This run uses the IHP SG13G2 PDK with a modified .lib file. The gates' delay, capacitance and power values were changed, so the results differ from those of the original IHP SG13G2. The other PDK files (.lef, .gds, wire RC) are unchanged.

--- config.mk ---
export PLATFORM = ihp-sg13g2
export DESIGN_NAME = dco_freq_ctrl_flat
export DESIGN_NICKNAME = d
export VERILOG_FILES = /design/src/rtl/dco_freq_ctrl_if.sv /design/src/rtl/dco_freq_ctrl.sv /design/src/flat_wrapper.sv
export SDC_FILE = /design/constraint.sdc
export NUM_CORES = 1
export LEC_CHECK = 0
export ABC_AREA = 1
export BUFFER_PORTS_ARGS = -buffer_cell sg13g2_buf_4
export CAP_MARGIN = 20
export CORE_MARGIN = 35
export CORE_UTILIZATION = 55
export CTS_CLUSTER_DIAMETER = 120
export DETAILED_ROUTE_END_ITERATION = 8
export LIB_FILES = /design/modified/sg13g2_stdcell_typ_1p20V_25C.lib
export PLACE_DENSITY = 0.76
export SLEW_MARGIN = 20
export SYNTH_ARGS = -nofsm -noshare
export SYNTH_HDL_FRONTEND = slang
export SYNTH_SLANG_ARGS = --single-unit
--- constraint.sdc ---
create_clock -name clk -period 2.88 [get_ports clk]
set_input_delay 0.144 -clock clk [delete_from_list [all_inputs] [get_ports clk]]
set_output_delay 0.144 -clock clk [all_outputs]
set_load 0.02 [all_outputs]
--- src/rtl/dco_freq_ctrl_if.sv ---
// Control and status bundle between the frequency-acquisition controller and its environment.
// master drives start/stop/target/fb_in; slave (the controller) drives the DCO word and status.
// No handshake: every signal is level-sampled on the reference clock.
interface dco_freq_ctrl_if #(parameter int CNT_W = 12);
  logic             start;
  logic             stop;
  logic [CNT_W-1:0] target;
  logic             fb_in;
  logic [9:0]       lambda;
  logic             e;
  logic             lock;
  logic             busy;
  logic [CNT_W-1:0] meas_cnt;

  modport master (
    output start, stop, target, fb_in,
    input  lambda, e, lock, busy, meas_cnt
  );

  modport slave (
    input  start, stop, target, fb_in,
    output lambda, e, lock, busy, meas_cnt
  );
endinterface

--- src/rtl/dco_freq_ctrl.sv ---
// DCO frequency acquisition: 10-step SAR on lambda, then +/-1 tracking around target.
// Latency: SETTLE_CYC + WINDOW + 1 cycles per lambda update; outputs registered.
// No backpressure: start is taken only in IDLE, stop aborts from any state.
module dco_freq_ctrl #(
  parameter int CNT_W      = 12,
  parameter int WINDOW     = 256,
  parameter int SETTLE_CYC = 16,
  parameter int TOL        = 1
) (
  input  logic             clk,
  input  logic             rst,
  dco_freq_ctrl_if.slave   bus
);

  localparam int CYC_MAX = (WINDOW > SETTLE_CYC) ? WINDOW : SETTLE_CYC;
  localparam int CYC_W   = (CYC_MAX > 1) ? $clog2(CYC_MAX) : 1;
  localparam logic [CYC_W-1:0]        SETTLE_LAST = CYC_W'(SETTLE_CYC - 1);
  localparam logic [CYC_W-1:0]        WINDOW_LAST = CYC_W'(WINDOW - 1);
  localparam logic [9:0]              LAMBDA_MID  = 10'b10_0000_0000;
  localparam logic signed [CNT_W:0]   TOL_S       = (CNT_W+1)'(TOL);

  typedef enum logic [2:0] {
    IDLE, SETTLE, MEASURE, UPDATE, TRACK_SETTLE, TRACK_MEASURE, TRACK_UPDATE
  } state_t;

  state_t                  state;
  logic [CYC_W-1:0]        cyc_cnt;
  logic [3:0]              idx;
  logic [9:0]              lambda_q;
  logic                    e_q;
  logic                    lock_q;
  logic                    busy_q;
  logic [CNT_W-1:0]        meas_q;
  logic [CNT_W-1:0]        edge_cnt;
  logic [CNT_W-1:0]        edge_cnt_nxt;
  logic [2:0]              fb_sync;
  logic                    fb_rise;
  logic [9:0]              bit_mask;
  logic [9:0]              sar_lambda;
  logic signed [CNT_W:0]   err;

  // fb_sync[0..1] is the metastability pair, fb_sync[2] the delayed copy for edge detect
  always_ff @(posedge clk) begin
    if (rst) fb_sync <= '0;
    else     fb_sync <= {fb_sync[1:0], bus.fb_in};
  end

  assign fb_rise = fb_sync[1] & ~fb_sync[2];

  always_comb begin
    edge_cnt_nxt = edge_cnt;
    if (fb_rise && (edge_cnt != '1)) edge_cnt_nxt = edge_cnt + CNT_W'(1);
  end

  // SAR step: drop the trial bit if we overshot, then arm the next lower bit
  always_comb begin
    bit_mask   = 10'd1 << idx;
    sar_lambda = ((meas_q > bus.target) ? (lambda_q & ~bit_mask) : lambda_q) | (bit_mask >> 1);
    err        = $signed({1'b0, meas_q}) - $signed({1'b0, bus.target});
  end

  always_ff @(posedge clk) begin
    if (rst) begin
      state    <= IDLE;
      cyc_cnt  <= '0;
      idx      <= 4'd9;
      lambda_q <= LAMBDA_MID;
      e_q      <= 1'b0;
      lock_q   <= 1'b0;
      busy_q   <= 1'b0;
      meas_q   <= '0;
      edge_cnt <= '0;
    end else if (bus.stop) begin
      state  <= IDLE;
      e_q    <= 1'b0;
      lock_q <= 1'b0;
      busy_q <= 1'b0;
    end else begin
      case (state)
        IDLE: begin
          if (bus.start) begin
            state    <= SETTLE;
            cyc_cnt  <= '0;
            idx      <= 4'd9;
            lambda_q <= LAMBDA_MID;
            e_q      <= 1'b1;
            lock_q   <= 1'b0;
            busy_q   <= 1'b1;
          end
        end
        SETTLE, TRACK_SETTLE: begin
          if (cyc_cnt == SETTLE_LAST) begin
            state    <= (state == SETTLE) ? MEASURE : TRACK_MEASURE;
            cyc_cnt  <= '0;
            edge_cnt <= '0;
          end else begin
            cyc_cnt <= cyc_cnt + CYC_W'(1);
          end
        end
        MEASURE, TRACK_MEASURE: begin
          edge_cnt <= edge_cnt_nxt;
          if (cyc_cnt == WINDOW_LAST) begin
            state   <= (state == MEASURE) ? UPDATE : TRACK_UPDATE;
            cyc_cnt <= '0;
            meas_q  <= edge_cnt_nxt;
          end else begin
            cyc_cnt <= cyc_cnt + CYC_W'(1);
          end
        end
        UPDATE: begin
          lambda_q <= sar_lambda;
          lock_q   <= 1'b0;
          if (idx != 4'd0) begin
            idx   <= idx - 4'd1;
            state <= SETTLE;
          end else begin
            state <= TRACK_SETTLE;
          end
        end
        TRACK_UPDATE: begin
          if (err > TOL_S) begin
            if (lambda_q != 10'd0) lambda_q <= lambda_q - 10'd1;
            lock_q <= 1'b0;
          end else if (err < -TOL_S) begin
            if (lambda_q != 10'h3FF) lambda_q <= lambda_q + 10'd1;
            lock_q <= 1'b0;
          end else begin
            lock_q <= 1'b1;
          end
          state <= TRACK_SETTLE;
        end
        default: state <= IDLE;
      endcase
    end
  end

  assign bus.lambda   = lambda_q;
  assign bus.e        = e_q;
  assign bus.lock     = lock_q;
  assign bus.busy     = busy_q;
  assign bus.meas_cnt = meas_q;

endmodule

--- src/flat_wrapper.sv ---
// flat-port wrapper written by rule: the top's interface ports become plain ports
module dco_freq_ctrl_flat 
#(
  parameter int CNT_W      = 12,
  parameter int WINDOW     = 256,
  parameter int SETTLE_CYC = 16,
  parameter int TOL        = 1
)
  (clk, rst, bus_start, bus_stop, bus_target, bus_fb_in, bus_lambda, bus_e, bus_lock, bus_busy, bus_meas_cnt);
  dco_freq_ctrl_if #(.CNT_W(CNT_W)) bus_i ();
  input  logic clk;
  input  logic rst;
  input wire logic [$bits(bus_i.start)-1:0] bus_start;
  input wire logic [$bits(bus_i.stop)-1:0] bus_stop;
  input wire logic [$bits(bus_i.target)-1:0] bus_target;
  input wire logic [$bits(bus_i.fb_in)-1:0] bus_fb_in;
  output wire logic [$bits(bus_i.lambda)-1:0] bus_lambda;
  output wire logic [$bits(bus_i.e)-1:0] bus_e;
  output wire logic [$bits(bus_i.lock)-1:0] bus_lock;
  output wire logic [$bits(bus_i.busy)-1:0] bus_busy;
  output wire logic [$bits(bus_i.meas_cnt)-1:0] bus_meas_cnt;
  assign bus_i.start = bus_start;
  assign bus_i.stop = bus_stop;
  assign bus_i.target = bus_target;
  assign bus_i.fb_in = bus_fb_in;
  assign bus_lambda = bus_i.lambda;
  assign bus_e = bus_i.e;
  assign bus_lock = bus_i.lock;
  assign bus_busy = bus_i.busy;
  assign bus_meas_cnt = bus_i.meas_cnt;
  dco_freq_ctrl #(.CNT_W(CNT_W), .WINDOW(WINDOW), .SETTLE_CYC(SETTLE_CYC), .TOL(TOL)) u_core (.clk(clk), .rst(rst), .bus(bus_i));
endmodule
--- ihp-sg13g2_excerpts/config.mk ---
# From ihp-sg13g2/config.mk (excerpt)
# The design's config.mk overrides what is set with ?=.
export DONT_USE_CELLS += \
sg13g2_lgcp_1 \
sg13g2_sighold \
sg13g2_slgcp_1 \
sg13g2_dfrbp_2
export IO_PLACER_V ?= Metal2
export IO_PLACER_H ?= Metal3
export CORE_MARGIN ?= 17.5
export PLACE_DENSITY ?= 0.65
export MIN_ROUTING_LAYER    ?= Metal2
export MAX_ROUTING_LAYER    ?= Metal5
--- ihp-sg13g2_excerpts/tech.lef ---
# From ihp-sg13g2/lef/sg13g2_tech.lef (excerpt)
LAYER Metal1
  TYPE ROUTING ;
  DIRECTION HORIZONTAL ;
  PITCH 0.42 ;
  WIDTH 0.16 ;
END Metal1
LAYER Metal2
  TYPE ROUTING ;
  DIRECTION VERTICAL ;
  PITCH 0.48 ;
  WIDTH 0.20 ;
END Metal2
LAYER Metal3
  TYPE ROUTING ;
  DIRECTION HORIZONTAL ;
  PITCH 0.42 ;
  WIDTH 0.20 ;
END Metal3
LAYER Metal4
  TYPE ROUTING ;
  DIRECTION VERTICAL ;
  PITCH 0.48 ;
  WIDTH 0.20 ;
END Metal4
LAYER Metal5
  TYPE ROUTING ;
  DIRECTION HORIZONTAL ;
  PITCH 0.42 ;
  WIDTH 0.20 ;
END Metal5
# From ihp-sg13g2/lef/sg13g2_stdcell.lef (excerpt)
SITE CoreSite
  CLASS CORE ;
  SIZE 0.48 BY 3.78 ;
END CoreSite
--- ihp-sg13g2_excerpts/setRC.tcl ---
# From ihp-sg13g2/setRC.tcl (excerpt)
# kohm/um and pF/um, for estimates until the routed wires are extracted.
set_layer_rc -layer Metal2 -resistance 2.53519E-03 -capacitance 1.69121E-04
set_layer_rc -layer Metal3 -resistance 1.54329E-03 -capacitance 1.82832E-04
set_layer_rc -layer Metal4 -resistance 6.31424E-04 -capacitance 1.66454E-04
set_layer_rc -layer Metal5 -resistance 6.84051E-04 -capacitance 8.57431E-05
set_wire_rc -signal -resistance 2.07259E-03 -capacitance 1.73072E-04
set_wire_rc -clock -resistance 2.48603E-03 -capacitance 1.44812E-04
--- ihp-sg13g2_excerpts/modified/cells.lib ---
/* modified .lib (not the original values) */
/* Excerpt of the modified library that the flow read. It holds, for a selection of cell families,
   the type with the most instances after synthesis. It also covers part of the worst setup path
   after layout. Delay tables are given for some arcs of that path, cut to the rows and columns near
   its slews and loads. Further tables are examples, with their first few index points only. Other
   cells, attributes and tables are omitted. */
/* /design/modified/sg13g2_stdcell_typ_1p20V_25C.lib (modified) */
library (sg13g2_stdcell_typ_1p20V_25C) {
  delay_model : table_lookup;
  capacitive_load_unit (1,pf);
  leakage_power_unit : "1pW";
  time_unit : "1ns";
  voltage_unit : "1V";
  input_threshold_pct_fall : 50;
  input_threshold_pct_rise : 50;
  nom_voltage : 1.2;
  output_threshold_pct_fall : 50;
  output_threshold_pct_rise : 50;
  slew_lower_threshold_pct_fall : 20;
  slew_lower_threshold_pct_rise : 20;
  slew_upper_threshold_pct_fall : 80;
  slew_upper_threshold_pct_rise : 80;
  power_lut_template (POWER_7x7ds1) {
    variable_1 : input_transition_time;
    variable_2 : total_output_net_capacitance;
  }
  lu_table_template (TIMING_DELAY_7x7ds1) {
    variable_1 : input_net_transition;
    variable_2 : total_output_net_capacitance;
  }
  power_lut_template (passive_POWER_7x1ds1) {
    variable_1 : input_transition_time;
  }
  cell (sg13g2_a21oi_1) {
    area : 9.072;
    cell_leakage_power : 97.3055;
    pin (Y) {
      direction : "output";
      function : "!((A1*A2)+B1)";
      timing () {
        related_pin : "A1";
        timing_sense : negative_unate;
        timing_type : combinational;
        cell_rise (TIMING_DELAY_7x7ds1) {
          index_1 ("0.0966, 0.174");
          index_2 ("0.001, 0.0234");
          values ( \
            "0.0879038, 0.255506", \
            "0.104951, 0.288527" \
          );
        }
      }
    }
    pin (A1) {
      direction : "input";
      capacitance : 0.00274267;
      rise_capacitance : 0.00271719;
      fall_capacitance : 0.00276815;
    }
    pin (A2) {
      direction : "input";
      capacitance : 0.00277504;
      rise_capacitance : 0.0028172;
      fall_capacitance : 0.00273288;
    }
    pin (B1) {
      direction : "input";
      capacitance : 0.00261924;
      rise_capacitance : 0.00268341;
      fall_capacitance : 0.00255509;
    }
  }
  cell (sg13g2_and3_1) {
    area : 12.7008;
    cell_leakage_power : 92.3971;
    pin (X) {
      direction : "output";
      function : "(A*B*C)";
      timing () {
        related_pin : "A";
        timing_sense : positive_unate;
        timing_type : combinational;
        cell_rise (TIMING_DELAY_7x7ds1) {
          index_1 ("0.0186, 0.0966");
          index_2 ("0.001, 0.0234");
          values ( \
            "0.129457, 0.238332", \
            "0.175248, 0.284858" \
          );
        }
      }
    }
    pin (A) {
      direction : "input";
      capacitance : 0.00230751;
      rise_capacitance : 0.00230103;
      fall_capacitance : 0.00231398;
    }
    pin (B) {
      direction : "input";
      capacitance : 0.00228811;
      rise_capacitance : 0.00232644;
      fall_capacitance : 0.00224978;
    }
    pin (C) {
      direction : "input";
      capacitance : 0.00229546;
      rise_capacitance : 0.00234472;
      fall_capacitance : 0.0022462;
    }
  }
  cell (sg13g2_buf_1) {
    area : 7.2576;
    cell_leakage_power : 92.6663;
    pin (X) {
      direction : "output";
      function : "A";
    }
    pin (A) {
      direction : "input";
      capacitance : 0.00185598;
      rise_capacitance : 0.00188004;
      fall_capacitance : 0.00183192;
    }
  }
  cell (sg13g2_buf_8) {
    area : 23.5872;
    pin (X) {
      direction : "output";
      function : "A";
      timing () {
        related_pin : "A";
        timing_sense : positive_unate;
        timing_type : combinational;
        cell_fall (TIMING_DELAY_7x7ds1) {
          index_1 ("0.174, 0.3294, 0.6408");
          index_2 ("0.001, 0.1872, 0.312");
          values ( \
            "0.193652, 0.300474, 0.355953", \
            "0.249045, 0.363442, 0.419015", \
            "0.324903, 0.45397, 0.510578" \
          );
        }
      }
    }
    pin (A) {
      direction : "input";
      capacitance : 0.00702394;
      rise_capacitance : 0.00714126;
      fall_capacitance : 0.00690663;
    }
  }
  cell (sg13g2_dfrbpq_1) {
    area : 48.9888;
    cell_leakage_power : 306.31;
    pin (Q) {
      direction : "output";
      function : "IQ";
    }
    pin (CLK) {
      direction : "input";
      capacitance : 0.00315744;
      rise_capacitance : 0.00338506;
      fall_capacitance : 0.00289187;
      internal_power () {
        rise_power (passive_POWER_7x1ds1) {
          index_1 ("0.0186, 0.0966");
          values ( \
            "0.0149132, 0.0143917" \
          );
        }
      }
    }
    pin (D) {
      direction : "input";
      capacitance : 0.00161837;
      rise_capacitance : 0.00160686;
      fall_capacitance : 0.00162988;
    }
    pin (RESET_B) {
      direction : "input";
      capacitance : 0.00579879;
      rise_capacitance : 0.00581011;
      fall_capacitance : 0.00578935;
    }
    ff (IQ,IQN) {
      clear : "RESET_B'";
      clocked_on : "CLK";
      next_state : "D";
    }
  }
  cell (sg13g2_dfrbpq_2) {
    area : 50.8032;
    pin (Q) {
      direction : "output";
      function : "IQ";
      timing () {
        related_pin : "CLK";
        timing_sense : non_unate;
        timing_type : rising_edge;
        cell_rise (TIMING_DELAY_7x7ds1) {
          index_1 ("0.0186, 0.0966");
          index_2 ("0.001, 0.0468, 0.078");
          values ( \
            "0.174178, 0.248815, 0.294116", \
            "0.213229, 0.287856, 0.333123" \
          );
        }
      }
    }
    pin (CLK) {
      direction : "input";
      capacitance : 0.00316813;
      rise_capacitance : 0.00339614;
      fall_capacitance : 0.00290211;
    }
    pin (D) {
      direction : "input";
      capacitance : 0.00162254;
      rise_capacitance : 0.0016112;
      fall_capacitance : 0.00163389;
    }
    pin (RESET_B) {
      direction : "input";
      capacitance : 0.00584902;
      rise_capacitance : 0.00586083;
      fall_capacitance : 0.00583918;
    }
    ff (IQ,IQN) {
      clear : "RESET_B'";
      clocked_on : "CLK";
      next_state : "D";
    }
  }
  cell (sg13g2_inv_1) {
    area : 5.4432;
    cell_leakage_power : 49.7725;
    pin (Y) {
      direction : "output";
      function : "!(A)";
      internal_power () {
        related_pin : "A";
        rise_power (POWER_7x7ds1) {
          index_1 ("0.0186, 0.0966");
          index_2 ("0.001, 0.0234, 0.039");
          values ( \
            "0.00142727, 0.00183538, 0.00182977", \
            "0.00142684, 0.0016082, 0.00168026" \
          );
        }
      }
    }
    pin (A) {
      direction : "input";
      capacitance : 0.00249468;
      rise_capacitance : 0.0025397;
      fall_capacitance : 0.00244967;
    }
  }
  cell (sg13g2_inv_4) {
    area : 10.8864;
    pin (Y) {
      direction : "output";
      function : "!(A)";
      timing () {
        related_pin : "A";
        timing_sense : negative_unate;
        timing_type : combinational;
        cell_rise (TIMING_DELAY_7x7ds1) {
          index_1 ("0.0186, 0.0966");
          index_2 ("0.001, 0.0936");
          values ( \
            "0.0240624, 0.12155", \
            "0.044735, 0.182627" \
          );
        }
      }
    }
    pin (A) {
      direction : "input";
      capacitance : 0.00976236;
      rise_capacitance : 0.0099374;
      fall_capacitance : 0.00958723;
    }
  }
  cell (sg13g2_nand2_1) {
    area : 7.2576;
    cell_leakage_power : 60.9342;
    pin (Y) {
      direction : "output";
      function : "!(A*B)";
      internal_power () {
        related_pin : "B";
        rise_power (POWER_7x7ds1) {
          index_1 ("0.0186, 0.0966");
          index_2 ("0.001, 0.0234, 0.039");
          values ( \
            "0.00295395, 0.00317737, 0.00314", \
            "0.00272294, 0.00297123, 0.0029791" \
          );
        }
      }
    }
    pin (A) {
      direction : "input";
      capacitance : 0.00288593;
      rise_capacitance : 0.00292764;
      fall_capacitance : 0.00284422;
    }
    pin (B) {
      direction : "input";
      capacitance : 0.00297812;
      rise_capacitance : 0.00309603;
      fall_capacitance : 0.0028602;
    }
  }
  cell (sg13g2_nand3_1) {
    area : 9.072;
    pin (Y) {
      direction : "output";
      function : "!(A*B*C)";
      timing () {
        related_pin : "A";
        timing_sense : negative_unate;
        timing_type : combinational;
        cell_fall (TIMING_DELAY_7x7ds1) {
          index_1 ("0.0186, 0.0966");
          index_2 ("0.001, 0.0234, 0.039");
          values ( \
            "0.0452475, 0.18565, 0.281505", \
            "0.0715032, 0.223593, 0.319994" \
          );
        }
      }
    }
    pin (A) {
      direction : "input";
      capacitance : 0.00287977;
      rise_capacitance : 0.00291574;
      fall_capacitance : 0.0028438;
    }
    pin (B) {
      direction : "input";
      capacitance : 0.00300949;
      rise_capacitance : 0.00311491;
      fall_capacitance : 0.00290407;
    }
    pin (C) {
      direction : "input";
      capacitance : 0.00297917;
      rise_capacitance : 0.00310025;
      fall_capacitance : 0.00285809;
    }
  }
  cell (sg13g2_nor2_1) {
    area : 7.2576;
    cell_leakage_power : 88.7281;
    pin (Y) {
      direction : "output";
      function : "!(A+B)";
      timing () {
        related_pin : "A";
        timing_sense : negative_unate;
        timing_type : combinational;
        cell_rise (TIMING_DELAY_7x7ds1) {
          index_1 ("0.0186, 0.0966, 0.174");
          index_2 ("0.001, 0.0234, 0.039");
          values ( \
            "0.0683751, 0.281855, 0.428194", \
            "0.106945, 0.332585, 0.479417", \
            "0.127903, 0.376849, 0.525554" \
          );
        }
      }
    }
    pin (A) {
      direction : "input";
      capacitance : 0.00349678;
      rise_capacitance : 0.00346401;
      fall_capacitance : 0.00352956;
    }
    pin (B) {
      direction : "input";
      capacitance : 0.00335692;
      rise_capacitance : 0.00344169;
      fall_capacitance : 0.00327214;
    }
  }
  cell (sg13g2_o21ai_1) {
    area : 9.072;
    cell_leakage_power : 111.443;
    pin (Y) {
      direction : "output";
      function : "!((A1+A2)*B1)";
      timing () {
        related_pin : "A1";
        timing_sense : negative_unate;
        timing_type : combinational;
        cell_rise (TIMING_DELAY_7x7ds1) {
          index_1 ("0.0186, 0.0966");
          index_2 ("0.001, 0.0234");
          values ( \
            "0.0895676, 0.29966", \
            "0.127767, 0.343083" \
          );
        }
      }
    }
    pin (A1) {
      direction : "input";
      capacitance : 0.00357384;
      rise_capacitance : 0.00367203;
      fall_capacitance : 0.00347566;
    }
    pin (A2) {
      direction : "input";
      capacitance : 0.00354104;
      rise_capacitance : 0.00373919;
      fall_capacitance : 0.00334288;
    }
    pin (B1) {
      direction : "input";
      capacitance : 0.00340221;
      rise_capacitance : 0.0034976;
      fall_capacitance : 0.00330682;
    }
  }
  cell (sg13g2_or2_1) {
    area : 9.072;
    cell_leakage_power : 117.193;
    pin (X) {
      direction : "output";
      function : "(A+B)";
      timing () {
        related_pin : "A";
        timing_sense : positive_unate;
        timing_type : combinational;
        cell_rise (TIMING_DELAY_7x7ds1) {
          index_1 ("0.0186, 0.0966");
          index_2 ("0.001, 0.0234");
          values ( \
            "0.0715857, 0.155373", \
            "0.118784, 0.203236" \
          );
        }
      }
    }
    pin (A) {
      direction : "input";
      capacitance : 0.00237;
      rise_capacitance : 0.00236093;
      fall_capacitance : 0.00237906;
    }
    pin (B) {
      direction : "input";
      capacitance : 0.00220524;
      rise_capacitance : 0.002255;
      fall_capacitance : 0.00215546;
    }
  }
  cell (sg13g2_tiehi) {
    area : 7.2576;
    cell_leakage_power : 46.4529;
    pin (L_HI) {
      direction : "output";
      function : "1";
    }
  }
  cell (sg13g2_xnor2_1) {
    area : 14.5152;
    cell_leakage_power : 231.773;
    pin (Y) {
      direction : "output";
      function : "!(A^B)";
      timing () {
        related_pin : "A";
        timing_sense : non_unate;
        timing_type : combinational;
        cell_rise (TIMING_DELAY_7x7ds1) {
          index_1 ("0.0186, 0.0966, 0.174");
          index_2 ("0.001, 0.0234");
          values ( \
            "0.069627, 0.238611", \
            "0.10488, 0.279786", \
            "0.12678, 0.31535" \
          );
        }
      }
    }
    pin (A) {
      direction : "input";
      capacitance : 0.00584666;
      rise_capacitance : 0.00588118;
      fall_capacitance : 0.00581214;
    }
    pin (B) {
      direction : "input";
      capacitance : 0.00529184;
      rise_capacitance : 0.00531399;
      fall_capacitance : 0.00526969;
    }
  }
}
# results with the modified .lib
# The excerpt's cells in the synthesized netlist
[synth_cells_by_type]
columns = ["cell", "count", "area_um2"]
rows = [
  ["nand2_1", 119, 863.7],
  ["inv_1", 106, 577.0],
  ["a21oi_1", 57, 517.1],
  ["dfrbpq_1", 54, 2645.4],
  ["nand3_1", 48, 435.5],
  ["o21ai_1", 45, 408.2],
  ["nor2_1", 25, 181.4],
  ["xnor2_1", 18, 261.3],
  ["buf_1", 18, 130.6],
  ["buf_8", 4, 94.3],
  ["and3_1", 2, 25.4],
  ["or2_1", 2, 18.1],
  ["inv_4", 1, 10.9],
  ["tiehi", 1, 7.3],
  ["other types (19)", 102, 1083.1],
  ["all cells", 602, 7259.3],
]

# Worst setup path after layout, arc by arc
# Extracted parasitics: loads include the wires, and delays are computed at the effective capacitance, not at the whole load.
[layout_path_start]
path_type = "register to register"
launch_clk_at_ns = 0.3725
[layout_path_arcs]
columns = ["cell", "pins", "edge_in_out", "wire_delay_in_ns", "input_transition_ns", "load_cap_pF", "arc_delay_ns", "out_arrival_ns"]
rows = [
  ["dfrbpq_2", "CLK to Q", "rise to rise", 0.0000, 0.0782, 0.0233, 0.2403, 0.6128],
  ["inv_4", "A to Y", "rise to fall", 0.0002, 0.0614, 0.0062, 0.0417, 0.6546],
  ["nand2_2", "A to Y", "fall to rise", 0.0000, 0.0261, 0.0076, 0.0331, 0.6878],
  ["nand3_1", "A to Y", "rise to fall", 0.0001, 0.0321, 0.0102, 0.1084, 0.7962],
  ["nand2_2", "A to Y", "fall to rise", 0.0000, 0.1083, 0.0095, 0.0595, 0.8558],
  ["nand2_2", "A to Y", "rise to fall", 0.0001, 0.0461, 0.0072, 0.0513, 0.9072],
  ["nand2_2", "A to Y", "fall to rise", 0.0001, 0.0466, 0.0104, 0.0436, 0.9509],
  ["nand2_2", "A to Y", "rise to fall", 0.0001, 0.0403, 0.0090, 0.0538, 1.0048],
  ["nand2_2", "A to Y", "fall to rise", 0.0001, 0.0526, 0.0084, 0.0422, 1.0470],
  ["nand2_2", "A to Y", "rise to fall", 0.0001, 0.0378, 0.0102, 0.0558, 1.1029],
  ["nand2_2", "A to Y", "fall to rise", 0.0001, 0.0595, 0.0087, 0.0446, 1.1476],
  ["nand2_2", "A to Y", "rise to fall", 0.0001, 0.0435, 0.0200, 0.0811, 1.2288],
  ["(+8 left out)", "-", "-", "-", "-", "-", "-", "-"],
  ["buf_8", "A to X", "fall to fall", 0.0010, 0.2031, 0.0116, 0.2102, 2.2977],
  ["nand2_2", "A to Y", "fall to rise", 0.0002, 0.0433, 0.0127, 0.0464, 2.3443],
  ["nand2_2", "B to Y", "rise to fall", 0.0002, 0.0595, 0.0102, 0.0694, 2.4139],
  ["inv_4", "A to Y", "fall to rise", 0.0000, 0.0465, 0.0084, 0.0404, 2.4543],
  ["nand3_1", "A to Y", "rise to fall", 0.0001, 0.0302, 0.0124, 0.1211, 2.5755],
  ["nand2_2", "A to Y", "fall to rise", 0.0001, 0.1381, 0.0160, 0.0800, 2.6556],
  ["buf_1", "A to X", "rise to rise", 0.0002, 0.0632, 0.0073, 0.1351, 2.7909],
  ["inv_2", "A to Y", "rise to fall", 0.0001, 0.0615, 0.0064, 0.0502, 2.8412],
  ["a21oi_2", "A1 to Y", "fall to rise", 0.0001, 0.0328, 0.0075, 0.0805, 2.9217],
  ["or2_1", "A to X", "rise to rise", 0.0001, 0.0790, 0.0061, 0.1273, 3.0491],
  ["nand3_1", "A to Y", "rise to fall", 0.0001, 0.0456, 0.0068, 0.0918, 3.1410],
  ["a21oi_1", "A1 to Y", "fall to rise", 0.0001, 0.0988, 0.0020, 0.0960, 3.2372],
]
[layout_capture]
t_arrival_ns = 3.2372
required_time_ns = 3.1347
setup_slack_ns = -0.1025

# results with the modified .lib
==> flow_metrics.tcl <==
set metrics [dict create \
    hold_path_depth 3 \
    root_buffer "buf_4" \
    cts_sinks 54 \
    wl_per_cell_um 19.6 \
    cp_max_fo 8 \
    clk_pin_slew_ps 80 \
    antenna_found_initial 0 \
    area_growth_pct 21.3 \
    synthCells 602 \
    fillers 649 \
    start_util 0.577 \
    cts_made_buffers 9 \
    drtIter0Drc 269 \
    taps 0 \
    worst_pin_slew_ps 354 \
    cap_viol_max_count 0 \
    grt_max_degree 9 \
    ios 42 \
    hold_viol 0 \
    insertion_delay_ps 380 \
    hold_path_end "u_core.bus.e$_SDFFE_PP0P_" \
    peakVddDrop_v 0.00385 \
    grt_pass1_vias 3916 \
    path_class "reg2reg" \
    drtAntennaViolNets 0 \
    layout_min_cycle_time_ps 2980 \
    slew_violations 0 \
    hold_path_class "in2reg" \
    netlist.area_leader.share 0.364 \
    violations "setup timing" \
    die_h_um 185 \
    track_usage 0.0562 \
    place_hpwl_um 11500 \
    slew_headroom 0.859 \
    dieArea_um2 34200 \
    netlist_top_cells_count "119 x nand2_1, 106 x inv_1, 57 x a21oi_1" \
    regArea_um2 2650 \
    outcome "complete, but fails checks" \
    port_buffers 41 \
    rr_endpoint "u_core.bus.lambda[5]$_SDFFE_PP0P_" \
    multi_input_area_um2 3810 \
    nets 762 \
    rsz0062_at_grt "true" \
    hp-start "bus_start" \
    synth_warnings 1 \
    fin_worst_skew_ps 11.7 \
    crit_top_cell "nand2_2" \
    end_kind "flip-flop" \
    cp-start-kind "flip-flop" \
    clockBufferDepth 2 \
    syn_area_um2 7260 \
    wl_um 14600 \
    cp_slowest_stage_delay_ps 240 \
    drive_above_1_share 0.161 \
    num_vias 4128 \
    holdWs_ps 25.2 \
    grt_first_pass_wirelength_um 23000 \
    grt.overflow.total 0 \
    cts_tree "built" \
    powerDensity_nw_per_um2 209 \
    r2r_start "u_core.bus.meas_cnt[1]$_SDFFE_PP0P_" \
    synth_most_common_cell "nand2_1" \
    htreeDepth 3 \
    setup_tns_ps -325 \
    seq_area_frac_synth 0.364 \
    period_share 1.04 \
    rows 29 \
    dr.pass1.iters 4 \
    drc_errors 0 \
    fanout_violations 0 \
    ys_types 33 \
    setup_violations 6 \
    p_leak_uw 0.222 \
    avgSynthCellArea_um2 12.1 \
    crit_slowest_cell "dfrbpq_2" \
    rr_worst_depth 31 \
    fp.dieW_um 185 \
    core_area_um2 12600 \
    synth_area_leader_cell "dfrbpq_1" \
    required_ps 3130 \
    dominantRegCellSynth "dfrbpq_1" \
    ff2ff_setup_slack_ps -100 \
    fmax_mhz 335 \
    ys_seq_elements 54 \
    n_antenna_cell 0 \
    fin_ws_ps -102 \
    synthTopCellsByArea "dfrbpq_1 36%, nand2_1 12%, inv_1 7.9%" \
    place_congestion 0.500 \
    vias_per_cell 5.54 \
    crit_arrival_ps 3240 \
]
==> critical path: cells and delay by family, from the launching register on <==
kind | cells | cell delay [ps]
AND/OR/NAND/NOR | 24 | 1960
AO/OA/AOI/OAI | 2 | 180
flip-flops | 1 | 240
buffers and inverters | 5 | 480
==> state kept, by name, indices dropped and copies added, names as in the netlist <==
name	flops
u_core.bus.e	1
u_core.bus.lambda	10
u_core.bus.lock	1
u_core.bus.meas_cnt	12
u_core.cyc_cnt	8
u_core.edge_cnt	12
u_core.fb_sync	3
u_core.idx	4
u_core.state	3
==> layer usage <==
layer | up-vias | track usage | share of wire | wire [um]
Metal4 | 0 | 0.000645 | 0.048 | 707
Metal5 | - | 0 | 0 | 0
Metal2 | 1804 | 0.143 | 0.53 | 7700
Metal1 | 2184 | - | - | -
Metal3 | 140 | 0.0868 | 0.42 | 6190
==> cell families (layout without fill, tap and decap cells) <==
| kind of cell | Yosys count | in the layout | share of synthesized area |
|---|---|---|---|
| other | 1 | 54 | 0.00100 |
| AOI/OAI and AO/OA | 114 | 114 | 0.150 |
| DFF | 54 | 54 | 0.364 |
| xor gates and xnor gates | 18 | 18 | 0.0360 |
| and+or+nand+nor | 279 | 279 | 0.328 |
| buffers and inverters | 136 | 226 | 0.121 |
==> how the worst max path moves through the flow <==
| stage | from | endpoint | slack, ps |
|---|---|---|---|
| final | u_core.bus.meas_cnt[1]$_SDFFE_PP0P_ | u_core.bus.lambda[5]$_SDFFE_PP0P_ | -100 |
| after global routing | u_core.bus.meas_cnt[1]$_SDFFE_PP0P_ | u_core.bus.lambda[7]$_SDFFE_PP0P_ | -390 |
| after CTS | u_core.bus.meas_cnt[0]$_SDFFE_PP0P_ | u_core.bus.lambda[7]$_SDFFE_PP0P_ | 6 |
| after detailed placement | bus_target[1] | u_core.bus.lambda[7]$_SDFFE_PP0P_ | -130 |
| after global placement | bus_target[1] | u_core.bus.lambda[7]$_SDFFE_PP0P_ | 40 |
| after floorplan | u_core.bus.meas_cnt[1]$_SDFFE_PP0P_ | u_core.bus.lambda[7]$_SDFFE_PP0P_ | 220 |
==> final cells by class <==
| class | count | share of cell area |
|---|---|---|
| repair buffers | 102 | 0.128 |
| inverters | 113 | 0.0752 |
| multi-input cells | 411 | 0.433 |
| flip-flops and latches | 54 | 0.301 |
| tie cells | 54 | 0.0445 |
| clock buffers | 11 | 0.0181 |
==> per-stage QoR <==
step                setup WS (ps)  utilization  instance area, um^2  cells  total power, uW
floorplan                     222            -                 7640    655             1530
global placement             42.0        0.648                 8150    693             1570
detailed placement           -135        0.648                 8150    693             1570
CTS                          6.14        0.677                 8520    727             1840
global route                 -385        0.700                 8800    745             1900
finish                       -102        0.700                 8800    745             1840
==> layout by cell type (no fill, tap or decap), drive strengths merged <==
cell type    instances
nand3               48
nand3b               3
dlygate4sd3          2
buf                111
nand2b              30
and4                 1
a21o                 3
dfrbpq              54
inv                113
or2                  3
tiehi               54
xnor2               18
a221oi               5
nand4                7
nor2                26
nor4                 8
and2                 1
a22oi                2
nor2b                2
a21oi               59
nand2              142
and3                 2
nor3                 6
o21ai               45
==> power by group <==
group,internal [uW],switching [uW]
Sequential,1370,14.2
Clock,117,166
Combinational,75.4,95.6
Total,1560,276
==> repair_timing <==
action,in CTS,in global routing
hold buffers,2,0
setup endpoints to repair,8,10
pin swaps,6,21
setup buffers,21,24
resized for setup,4,33
endpoints found under the hold margin,2,0
No activity file was read; power rests on OpenSTA's default activity.
